**src/rtl/z80_bus_ctrl_if.sv**
```systemverilog
// ==================================================================
// z80_bus_ctrl_if : 68K bus signals seen by the Z80 control registers
// Rev 1.0
// ==================================================================
`default_nettype none

interface z80_bus_ctrl_if;
   logic [31:0] M68_addr;
   logic        M68_as;
   logic        M68_rw;
   logic        M68_uds;
   logic        M68_lds;
   logic [15:0] M68_data_out;
   logic [15:0] M68_data_in;
   logic        M68_dtack;
   logic        ctrl_sel;

   modport master (
      output M68_addr, M68_as, M68_rw, M68_uds, M68_lds, M68_data_out,
      input  M68_data_in, M68_dtack, ctrl_sel
   );

   modport slave (
      input  M68_addr, M68_as, M68_rw, M68_uds, M68_lds, M68_data_out,
      output M68_data_in, M68_dtack, ctrl_sel
   );
endinterface

`default_nettype wire

```
**src/rtl/z80_bus_ctrl.sv**
```systemverilog
// ==================================================================
// z80_bus_ctrl : 68K-visible Z80 BUSREQ/RESET registers and grant logic
// Rev 1.0
// ==================================================================
`default_nettype none

module z80_bus_ctrl #(
   parameter logic [23:0] BUSREQ_ADDR = 24'hA11100,
   parameter logic [23:0] RESET_ADDR  = 24'hA11200,
   parameter int          RESET_MIN   = 16,
   parameter int          SYNC_STAGES = 2
) (
   input  wire logic         clk,
   input  wire logic         rst_n,
   z80_bus_ctrl_if.slave     m68,
   input  wire logic         Z80_busack_n,
   output logic              Z80_busreq_n,
   output logic              Z80_reset_n,
   output logic              bus_granted
);

   localparam int              CNT_W   = $clog2(RESET_MIN + 1);
   localparam logic [CNT_W-1:0] CNT_MAX = CNT_W'(RESET_MIN);

   typedef enum logic [1:0] {
      IDLE   = 2'd0,
      ACCESS = 2'd1,
      ACK    = 2'd2
   } state_t;

   state_t             state, state_nxt;
   logic               dtack_nxt, sel_nxt;
   logic [15:0]        rdata_nxt;
   logic               busreq_reg, busreq_nxt;
   logic               reset_reg, reset_nxt;
   logic [CNT_W-1:0]   rst_cnt;
   logic [SYNC_STAGES-1:0] sync;
   logic               busack_s;
   logic               hit_busreq, hit_reset;
   logic               unused_bits;

   assign hit_busreq   = (m68.M68_addr[23:1] == BUSREQ_ADDR[23:1]);
   assign hit_reset    = (m68.M68_addr[23:1] == RESET_ADDR[23:1]);
   assign busack_s     = sync[SYNC_STAGES-1];
   assign Z80_busreq_n = ~busreq_reg;
   assign unused_bits  = &{m68.M68_addr[31:24], m68.M68_addr[0], m68.M68_lds,
                           m68.M68_data_out[15:9], m68.M68_data_out[7:0]};

   always_ff @(posedge clk or negedge rst_n) begin
      if (!rst_n) begin
         state           <= IDLE;
         m68.M68_dtack   <= 1'b1;
         m68.ctrl_sel    <= 1'b0;
         m68.M68_data_in <= 16'h0000;
      end else begin
         state           <= state_nxt;
         m68.M68_dtack   <= dtack_nxt;
         m68.ctrl_sel    <= sel_nxt;
         m68.M68_data_in <= rdata_nxt;
      end
   end

   always_comb begin
      state_nxt  = state;
      dtack_nxt  = m68.M68_dtack;
      sel_nxt    = m68.ctrl_sel;
      rdata_nxt  = m68.M68_data_in;
      busreq_nxt = busreq_reg;
      reset_nxt  = reset_reg;
      case (state)
         IDLE: begin
            if (!m68.M68_as && (hit_busreq || hit_reset)) begin
               sel_nxt   = 1'b1;
               state_nxt = ACCESS;
            end
         end
         ACCESS: begin
            if (m68.M68_as) begin
               sel_nxt   = 1'b0;
               state_nxt = IDLE;
            end else begin
               dtack_nxt = 1'b0;
               state_nxt = ACK;
               if (m68.M68_rw) begin
                  rdata_nxt = hit_busreq ? {7'b0, ~bus_granted, 8'h00} : 16'h0000;
               end else if (!m68.M68_uds) begin
                  // Only the upper byte carries the control bit; LDS-only writes are acked and dropped.
                  if (hit_busreq)
                     busreq_nxt = m68.M68_data_out[8];
                  else if (hit_reset)
                     reset_nxt = m68.M68_data_out[8];
               end
            end
         end
         ACK: begin
            if (m68.M68_as) begin
               dtack_nxt = 1'b1;
               sel_nxt   = 1'b0;
               rdata_nxt = 16'h0000;
               state_nxt = IDLE;
            end
         end
         default: state_nxt = IDLE;
      endcase
   end

   always_ff @(posedge clk or negedge rst_n) begin
      if (!rst_n) begin
         busreq_reg  <= 1'b0;
         reset_reg   <= 1'b0;
         rst_cnt     <= '0;
         Z80_reset_n <= 1'b0;
         sync        <= '1;
         bus_granted <= 1'b0;
      end else begin
         busreq_reg <= busreq_nxt;
         reset_reg  <= reset_nxt;
         sync       <= {sync[SYNC_STAGES-2:0], Z80_busack_n};
         // A fresh assertion restarts the minimum-low window; an early release waits it out.
         if (reset_reg && !reset_nxt)
            rst_cnt <= '0;
         else if (!Z80_reset_n && (rst_cnt != CNT_MAX))
            rst_cnt <= rst_cnt + 1'b1;
         if (!reset_nxt)
            Z80_reset_n <= 1'b0;
         else if (rst_cnt == CNT_MAX)
            Z80_reset_n <= 1'b1;
         bus_granted <= busreq_reg & ~busack_s & Z80_reset_n;
      end
   end

endmodule

`default_nettype wire

```
**src/flat_wrapper.sv**
```systemverilog
// flat-port wrapper written by rule: the top's interface ports become plain ports
module z80_bus_ctrl_flat 
#(
   parameter logic [23:0] BUSREQ_ADDR = 24'hA11100,
   parameter logic [23:0] RESET_ADDR  = 24'hA11200,
   parameter int          RESET_MIN   = 16,
   parameter int          SYNC_STAGES = 2
)
  (clk, rst_n, Z80_busack_n, Z80_busreq_n, Z80_reset_n, bus_granted, m68_M68_addr, m68_M68_as, m68_M68_rw, m68_M68_uds, m68_M68_lds, m68_M68_data_out, m68_M68_data_in, m68_M68_dtack, m68_ctrl_sel);
  z80_bus_ctrl_if m68_i ();
  input  wire logic clk;
  input  wire logic rst_n;
  input  wire logic Z80_busack_n;
  output logic Z80_busreq_n;
  output logic Z80_reset_n;
  output logic bus_granted;
  input wire logic [$bits(m68_i.M68_addr)-1:0] m68_M68_addr;
  input wire logic [$bits(m68_i.M68_as)-1:0] m68_M68_as;
  input wire logic [$bits(m68_i.M68_rw)-1:0] m68_M68_rw;
  input wire logic [$bits(m68_i.M68_uds)-1:0] m68_M68_uds;
  input wire logic [$bits(m68_i.M68_lds)-1:0] m68_M68_lds;
  input wire logic [$bits(m68_i.M68_data_out)-1:0] m68_M68_data_out;
  output wire logic [$bits(m68_i.M68_data_in)-1:0] m68_M68_data_in;
  output wire logic [$bits(m68_i.M68_dtack)-1:0] m68_M68_dtack;
  output wire logic [$bits(m68_i.ctrl_sel)-1:0] m68_ctrl_sel;
  assign m68_i.M68_addr = m68_M68_addr;
  assign m68_i.M68_as = m68_M68_as;
  assign m68_i.M68_rw = m68_M68_rw;
  assign m68_i.M68_uds = m68_M68_uds;
  assign m68_i.M68_lds = m68_M68_lds;
  assign m68_i.M68_data_out = m68_M68_data_out;
  assign m68_M68_data_in = m68_i.M68_data_in;
  assign m68_M68_dtack = m68_i.M68_dtack;
  assign m68_ctrl_sel = m68_i.ctrl_sel;
  z80_bus_ctrl #(.BUSREQ_ADDR(BUSREQ_ADDR), .RESET_ADDR(RESET_ADDR), .RESET_MIN(RESET_MIN), .SYNC_STAGES(SYNC_STAGES)) u_core (.clk(clk), .rst_n(rst_n), .m68(m68_i), .Z80_busack_n(Z80_busack_n), .Z80_busreq_n(Z80_busreq_n), .Z80_reset_n(Z80_reset_n), .bus_granted(bus_granted));
endmodule
```
**config.mk**
```make
export PLATFORM = ihp-sg13g2
export DESIGN_NAME = z80_bus_ctrl_flat
export DESIGN_NICKNAME = d
export VERILOG_FILES = /design/src/rtl/z80_bus_ctrl_if.sv /design/src/rtl/z80_bus_ctrl.sv /design/src/flat_wrapper.sv
export SDC_FILE = /design/constraint.sdc
export NUM_CORES = 1
export LEC_CHECK = 0
export BUFFER_PORTS_ARGS = -buffer_cell sg13g2_buf_2
export CAP_MARGIN = 20
export CORE_MARGIN = 20
export CORE_UTILIZATION = 27
export CTS_BUF_LIST = sg13g2_buf_4 sg13g2_buf_8 sg13g2_buf_16
export CTS_CLUSTER_SIZE = 5
export DETAILED_ROUTE_END_ITERATION = 16
export SLEW_MARGIN = 20
export SYNTH_ARGS = -nofsm -noshare
export SYNTH_HDL_FRONTEND = slang
export SYNTH_SLANG_ARGS = --single-unit
```
**constraint.sdc**
```tcl
create_clock -name clk -period 1.5 [get_ports clk]
set_input_delay 0.15 -clock clk [delete_from_list [all_inputs] [get_ports clk]]
set_output_delay 0.15 -clock clk [all_outputs]
set_load 0.03 [all_outputs]
```
==> results of run 1 <==
[logic make-up (layout without fill, tap and decap cells)]
group / Yosys count / in the layout / synth area share
multiplexers: 3 / 3 / 0.0340
AND/OR/NAND/NOR: 38 / 38 / 0.254
XOR/XNOR: 6 / 6 / 0.0544
other: 1 / 15 / 0.00453
buffers and inverters: 20 / 46 / 0.0963
flip-flops: 16 / 16 / 0.489
AO/OA/AOI/OAI: 11 / 11 / 0.0679
[routing by layer]
| layer | up-vias | global-route usage | share of wire |
|---|---|---|---|
| Metal5 | - | 0 | 0 |
| Metal4 | 0 | 0 | 0 |
| Metal3 | 0 | 0.0546 | 0.36 |
| Metal2 | 265 | 0.0991 | 0.64 |
| Metal1 | 391 | - | - |
[cells in the mapped netlist, types with 4 or more instances]
| cell type | n | area [sq um] |
|---|---|---|
| sg13g2_a21oi_1 | 6 | 54.4 |
| sg13g2_and4_1 | 4 | 58.1 |
| sg13g2_buf_1 | 15 | 109 |
| sg13g2_dfrbpq_1 | 16 | 784 |
| sg13g2_inv_1 | 4 | 21.8 |
| sg13g2_nand2b_1 | 4 | 36.3 |
| sg13g2_nor2_1 | 5 | 36.3 |
| sg13g2_nor2b_1 | 6 | 54.4 |
| sg13g2_nor4_1 | 4 | 43.5 |
[power groups by stage]
stage | clock network [mW] | registers (mW) | logic [mW]
global route | 0.243 | 0.573 | 0.0748
detailed placement | 0 | 0.579 | 0.0667
floorplan | 0 | 0.580 | 0.0398
finish | 0.214 | 0.574 | 0.0688
CTS | 0.221 | 0.573 | 0.0668
global placement | 0 | 0.579 | 0.0654
[metrics by stage]
| step | hold WS (ns) | power, mW |
|---|---|---|
| 2_1_floorplan | 0.184 | 0.619 |
| 3_3_place_gp | 0.185 | 0.645 |
| 3_5_place_dp | 0.186 | 0.646 |
| 4_1_cts | 0.0643 | 0.861 |
| 5_1_grt | 0.0711 | 0.891 |
| 6_report | 0.0705 | 0.857 |
[final cells by class]
type | instances | share of cell area
clock buffers | 5 | 0.0367
inverters | 4 | 0.0110
multi-input cells | 58 | 0.332
flip-flops and latches | 16 | 0.397
tie cells | 15 | 0.0551
repair buffers | 37 | 0.168
[worst max-delay path by stage]
stage	end	slack, ns	start
2_1_floorplan	u_core.Z80_reset_n	0.52	u_core.state[1]
3_3_place_gp	u_core.reset_reg	0.36	m68_M68_addr[11]
3_5_place_dp	u_core.reset_reg	0.34	m68_M68_addr[11]
4_1_cts	u_core.reset_reg	0.40	u_core.state[1]
5_1_grt	u_core.reset_reg	0.31	u_core.state[1]
6_report	u_core.reset_reg	0.39	u_core.state[1]
==> metrics, run 1 <==
Hold Path End=u_core.sync[0]; final sum of negative setup slack=0 ns; worst reg2reg path depth=4; biggest cell delay along the critical path=0.27 ns; final slew viol count=0; worst reg2reg path startpoint=u_core.state[1]; instance count along the most critical hold path=2; sequential share of the synthesized area=0.489; die outline height=117 um; area of all placed cells without fillers=0.00198 sq mm; cell occurring most often along the worst timing path=sg13g2_and4_1; required time of the worst setup path=1.57 ns; H-Tree Level Count=2; area of the core=0.00552 sq mm; data arrival at the endpoint of the critical path=1.18 ns; capturing point of the worst reg2reg path=u_core.reset_reg; total number of vias=656; Max Clock Freq=0.899 GHz; result of the run=finished, final reports clean; hold buffers post-CTS=0; CTS tree=built; register bank with the most flops=u_core.rst_cnt; final-stage net count=192; number of filler cells placed in the layout=368; cell-internal power=721 uW; wire length on Metal3=1240 um; Mapped Cells=95; initial core utilization=0.290; instance count after placement with tap cells included=130; switching share of power=0.158; reg-to-reg setup timing slack=0.39 ns; Final setup violation count=0; overall die width=117 um; clock buffers created by TritonCTS=5; die footprint=0.0137 sq mm; layout cell share with drive strength beyond 1=0.319; cell class contributing the biggest share of worst-path delay=simple AND/OR/NAND/NOR gates; placed cell areas=0.00190 sq mm; Psw=135 uW; number of antenna violations at the first check in global routing=0; Power Density=434 mW/mm^2; fin crit share=0.742; pins over their fanout limit=0; largest registers=u_core.rst_cnt x5, u_core.state x2, u_core.sync x2; worst-case vdd ir drop=2.97 mV; endpoint kind of the worst setup timing path=register; hold path start=Z80_busack_n; number of detailed-route iterations in the first pass=3; Vias/cell=4.86; worst clock skew=0.00133 ns; HP Class=in2reg; relative contribution of combinational cells to total power=0.080; sequential fraction of design power=0.670; top library cells by usage in the layout, fill and taps aside=sg13g2_buf_2 (35), sg13g2_dfrbpq_1 (16), sg13g2_tielo (15); Area growth, synth to finish=23.3%; io pins=76; #FFs+latches synth=16; worst path cell trace=nor2_1, and4_1, and4_1, mux2_1; Worst slew margin=0.912; vias in the first global route=742; FF/Latch Area=784 sq um; worst path bufs/invs=0; Routed WL per cell=25.3 um; slowest cell on the critical path=sg13g2_and4_1; post-layout instance count excluding filler cells=135; mean instance size in the synthesized netlist=16.9 sq um; Routability Congestion=0.520; Synth cell types=26; commonest non-fill, non-tap cell in the layout=sg13g2_buf_2; setup slack of the critical path after layout=0.388 ns; type of the setup path with the least slack=reg2reg; Yosys warnings=1; Crit. path cell count=4; sink count of the clock tree=16; post-CTS repair timing setup buffer count=0; pin slew with the least headroom to its limit=0.221 ns; maximum number of pins on one net before global-route repair=9; worst slack, placed=0.337 ns; ANT cells=0; unrepaired setup endpoints after global routing=false; cells resized by post-CTS repair=0; Port-buffer cells=35; most used flip-flop cell after synthesis=sg13g2_dfrbpq_1; Max-cap violations=0; # Taps=0; Metal2 Wirelength=2180 um; Remaining Overflow, GRT=0; Routed Wire Length=3420 um; clock insertion delay at the later pin of the skew report=0.18 ns; part of the total power dissipated in the clock network=0.250; Iteration-0 DRC Markers=15; HPWL reported at the end of detailed placement=2940 um; post-layout utilization of the core=0.358; launching element type of the critical path=register; time the final worst path needs with I/O delays and setup=1.11 ns; Static Leak=226 nW; area of the multi-input gates=657 sq um; residual antenna-violating net count after detailed routing=0; Clk pin slew, worst setup/hold paths=0.04 ns; CTS root buffer=sg13g2_buf_4; total number of placement rows=19; maximum fanout encountered on the critical timing path=7; maximum clock path buffer count=2; Detail Route Metal4 WL=0 um; DR DRC count=0; Overall Global Routing Usage=0.0370; max FFs per register=5; first-pass GRT wire length=5250 um; Cell Area, Synth=0.00160 sq mm; final hold viol count=0
(Power assumes the default switching activity.)
==> inputs of run 2 (changes only) <==
- ABC_AREA: not set -> 1
- clock period: 1.5 -> 1 ns (I/O delays scaled with it)
==> metrics, run 2 <==
# Taps=0 (unchanged); type of the setup path with the least slack=reg2reg; Overall Global Routing Usage=0.0356 (-0.00141); ranking of synthesized cells by instance count=sg13g2_inv_1 (20), sg13g2_dfrbpq_1 (16), sg13g2_buf_1 (15); CTS tree=built; most instantiated library cell after synthesis=sg13g2_inv_1; power consumption=1.30 mW (+51%); area of the core=0.00602 sq mm (+9.2%); cell occurring most often along the worst timing path=sg13g2_nor2b_2; pins over their fanout limit=0 (unchanged); worst reg2reg path depth=6 (+2); worst path bufs/invs=0 (unchanged); sequential share of the synthesized area=0.455 (-0.0340); H-Tree Level Count=2 (unchanged); top cells by area, synth=sg13g2_dfrbpq_1 (46%), sg13g2_buf_1 (6.3%), sg13g2_inv_1 (6.3%), sg13g2_nor2_1 (5.9%), sg13g2_nand2_1 (5.5%); mean instance size in the synthesized netlist=13.5 sq um (-20%); biggest cell delay along the critical path=0.19 ns (-0.08 ns); Max Clock Freq=1.08 GHz (+20%); required time of the worst setup path=1.07 ns (-0.50 ns); residual antenna-violating net count after detailed routing=0 (unchanged); worst-case vdd ir drop=7.22 mV (+140%); worst reg2reg path startpoint=u_core.state[0]; sink count of the clock tree=16 (unchanged); share of synthesized area spent on multiplexers=0 (-0.0340); vias in the first global route=842 (+13%); overall die width=120 um (+2.4%); portion of synthesized cell area occupied by the leading cell type=0.455 (-0.0340); Routability Congestion=0.491 (-5.6%); HP Class=in2reg; final slew viol count=0 (unchanged); combinational family with the most area after synthesis=simple AND/OR/NAND/NOR gates; Iteration-0 DRC Markers=21 (+6); data arrival at the endpoint of the critical path=0.99 ns (-0.19 ns); Synth cell types=23 (-12%); fin crit share=0.924 (+0.182); final hold viol count=0 (unchanged); Vias/cell=4.50 (-7.4%); most used flip-flop cell after synthesis=sg13g2_dfrbpq_1; worst path cell trace=nor2b_2, nand2_2, nor2b_2, nand4_1, nor2_2, nor2_1; HPWL reported at the end of detailed placement=2940 um (+0.14%); number of antenna violations at the first check in global routing=0 (unchanged); Power Density=601 mW/mm^2 (+39%); die footprint=0.0144 sq mm (+4.9%); total number of placement rows=20 (+1); result of the run=finished, final reports clean; launching element type of the critical path=register; worst clock skew=0.00233 ns (+0.00100 ns); ANT cells=0 (unchanged); Cell Area, Synth=0.00172 sq mm (+7.5%); cell type contributing the most total cell area after synthesis=sg13g2_dfrbpq_1; Max-cap violations=0 (unchanged); slowest cell on the critical path=sg13g2_dfrbpq_1; io pins=76 (unchanged); final-stage net count=231 (+20%); clock insertion delay at the later pin of the skew report=0.18 ns (about the same); number of filler cells placed in the layout=417 (+13%); Yosys warnings=1 (unchanged); DR DRC count=0 (unchanged); endpoint kind of the worst setup timing path=register; Static Leak=248 nW (+9.8%); worst slack, placed=0.0544 ns (-0.283 ns); placed cell areas=0.00208 sq mm (+9.1%); number of detailed-route iterations in the first pass=4 (+1); capturing point of the worst reg2reg path=u_core.rst_cnt[4]; initial core utilization=0.286 (-0.00462); hold buffers post-CTS=0 (unchanged); Routed WL per cell=19.6 um (-22%); area of all placed cells without fillers=0.00216 sq mm (+9.3%); maximum number of pins on one net before global-route repair=9 (unchanged); die outline height=120 um (+2.4%); Routed Wire Length=3420 um (unchanged); simple-gate portion of the synthesized area=0.330 (+0.0761); Final setup violation count=0 (unchanged); Hold Path End=u_core.sync[0]; maximum clock path buffer count=2 (unchanged); register bank with the most flops=u_core.rst_cnt; largest registers=u_core.rst_cnt x5, u_core.state x2, u_core.sync x2; commonest non-fill, non-tap cell in the layout=sg13g2_buf_2; CTS root buffer=sg13g2_buf_4; instance count along the most critical hold path=2 (unchanged); layout cell share with drive strength beyond 1=0.351 (+0.0321); Remaining Overflow, GRT=0 (unchanged); worst slack on hold paths=0.0231 ns (-0.0473 ns); cell class contributing the biggest share of worst-path delay=simple AND/OR/NAND/NOR gates; Area growth, synth to finish=25.4%; Worst slew margin=0.910 (-0.00230); clock buffers created by TritonCTS=5 (unchanged); post-layout utilization of the core=0.358 (about the same); reg-to-reg setup timing slack=0.08 ns (-0.31 ns); first-pass GRT wire length=5310 um (+1.2%); maximum fanout encountered on the critical timing path=5 (-2); synthesized-area fraction occupied by ao, oa, aoi and oai cells=0.0421 (-0.0258); Clk pin slew, worst setup/hold paths=0.04 ns (about the same); Mapped Cells=128 (+35%); total number of vias=783 (+19%); #FFs+latches synth=16 (unchanged); time the final worst path needs with I/O delays and setup=0.924 ns (-0.189 ns); top library cells by usage in the layout, fill and taps aside=sg13g2_buf_2 (35), sg13g2_inv_1 (20), sg13g2_dfrbpq_1 (16); setup slack of the critical path after layout=0.0761 ns (-0.311 ns); synthesized-area fraction occupied by xor and xnor cells=0.0337 (-0.0206); hold path start=Z80_busack_n; Port-buffer cells=35 (unchanged); pin slew with the least headroom to its limit=0.226 ns (+0.00577 ns); max FFs per register=5 (unchanged)
-- run 2: cell types whose count changed after synthesis, sizes merged, moves of 4 or more --
cell and change:
inv +18, nand2 +17, nor2 +16, nor3 +5, nor4 -5, and4 -4
-- run 2: per-stage QoR --
stage	cells	setup TNS [ns]
floorplan	142	0
detailed placement	168	0
global route	174	-0.0141
CTS	173	0
finish	174	0
global placement	168	0
-- run 2: layout make-up --
cell class                 count  area (sq um)  share of cell area
inverter                      22           123              0.0571
clock buffer                   5          72.6              0.0336
multi-input combinational     74           702               0.325
timing repair buffer          42           368               0.171
tie                           15           109              0.0504
sequential                    16           784               0.363
-- run 2: cells by family (layout without fill, tap and decap cells) --
kind of cell | Yosys count | after routing
xor+xnor | 4 | 4
simple gates | 62 | 62
flops | 16 | 16
other cells | 1 | 15
buf+inv | 37 | 69
compound gates | 8 | 8
-- run 2: how the worst max path moves through the flow --
stage                                   from                end  slack [ns]  depth (start not counted)
after floorplan           u_core.Z80_reset_n  u_core.rst_cnt[4]        0.12                          6
after global placement       m68_M68_addr[1]  u_core.rst_cnt[2]        0.05                          7
after detailed placement     m68_M68_addr[1]  u_core.rst_cnt[0]        0.05                          7
after CTS                    u_core.state[0]  u_core.rst_cnt[4]        0.05                          6
after global routing         u_core.state[0]  u_core.rst_cnt[1]      -0.008                          6
final                        u_core.state[0]  u_core.rst_cnt[4]        0.08                          6
-- run 2: worst reg2reg max path: cells and delay by family (launching register included) --
family	cells	stage delay [ns]
and+or+nand+nor	6	0.62
DFF	1	0.19
-- run 2: what timing repair did --
| action | CTS | global route |
|---|---|---|
| resized for setup | 0 | 1 |
| setup endpoints to repair | 0 | 6 |
| setup buffers | 0 | 1 |
-- run 2: report_power, final --
group	internal (mW)	switching (mW)	total, mW
registers	0.851	0.000769	0.852
clock network	0.183	0.143	0.326
logic	0.0446	0.0748	0.119
-- run 2: layer usage --
metal	vias up	wire length [um]	global-route usage
Metal1	462	-	-
Metal2	319	1960	0.0921
Metal3	2	1450	0.0550
Metal4	0	10	0
Metal5	-	0	0
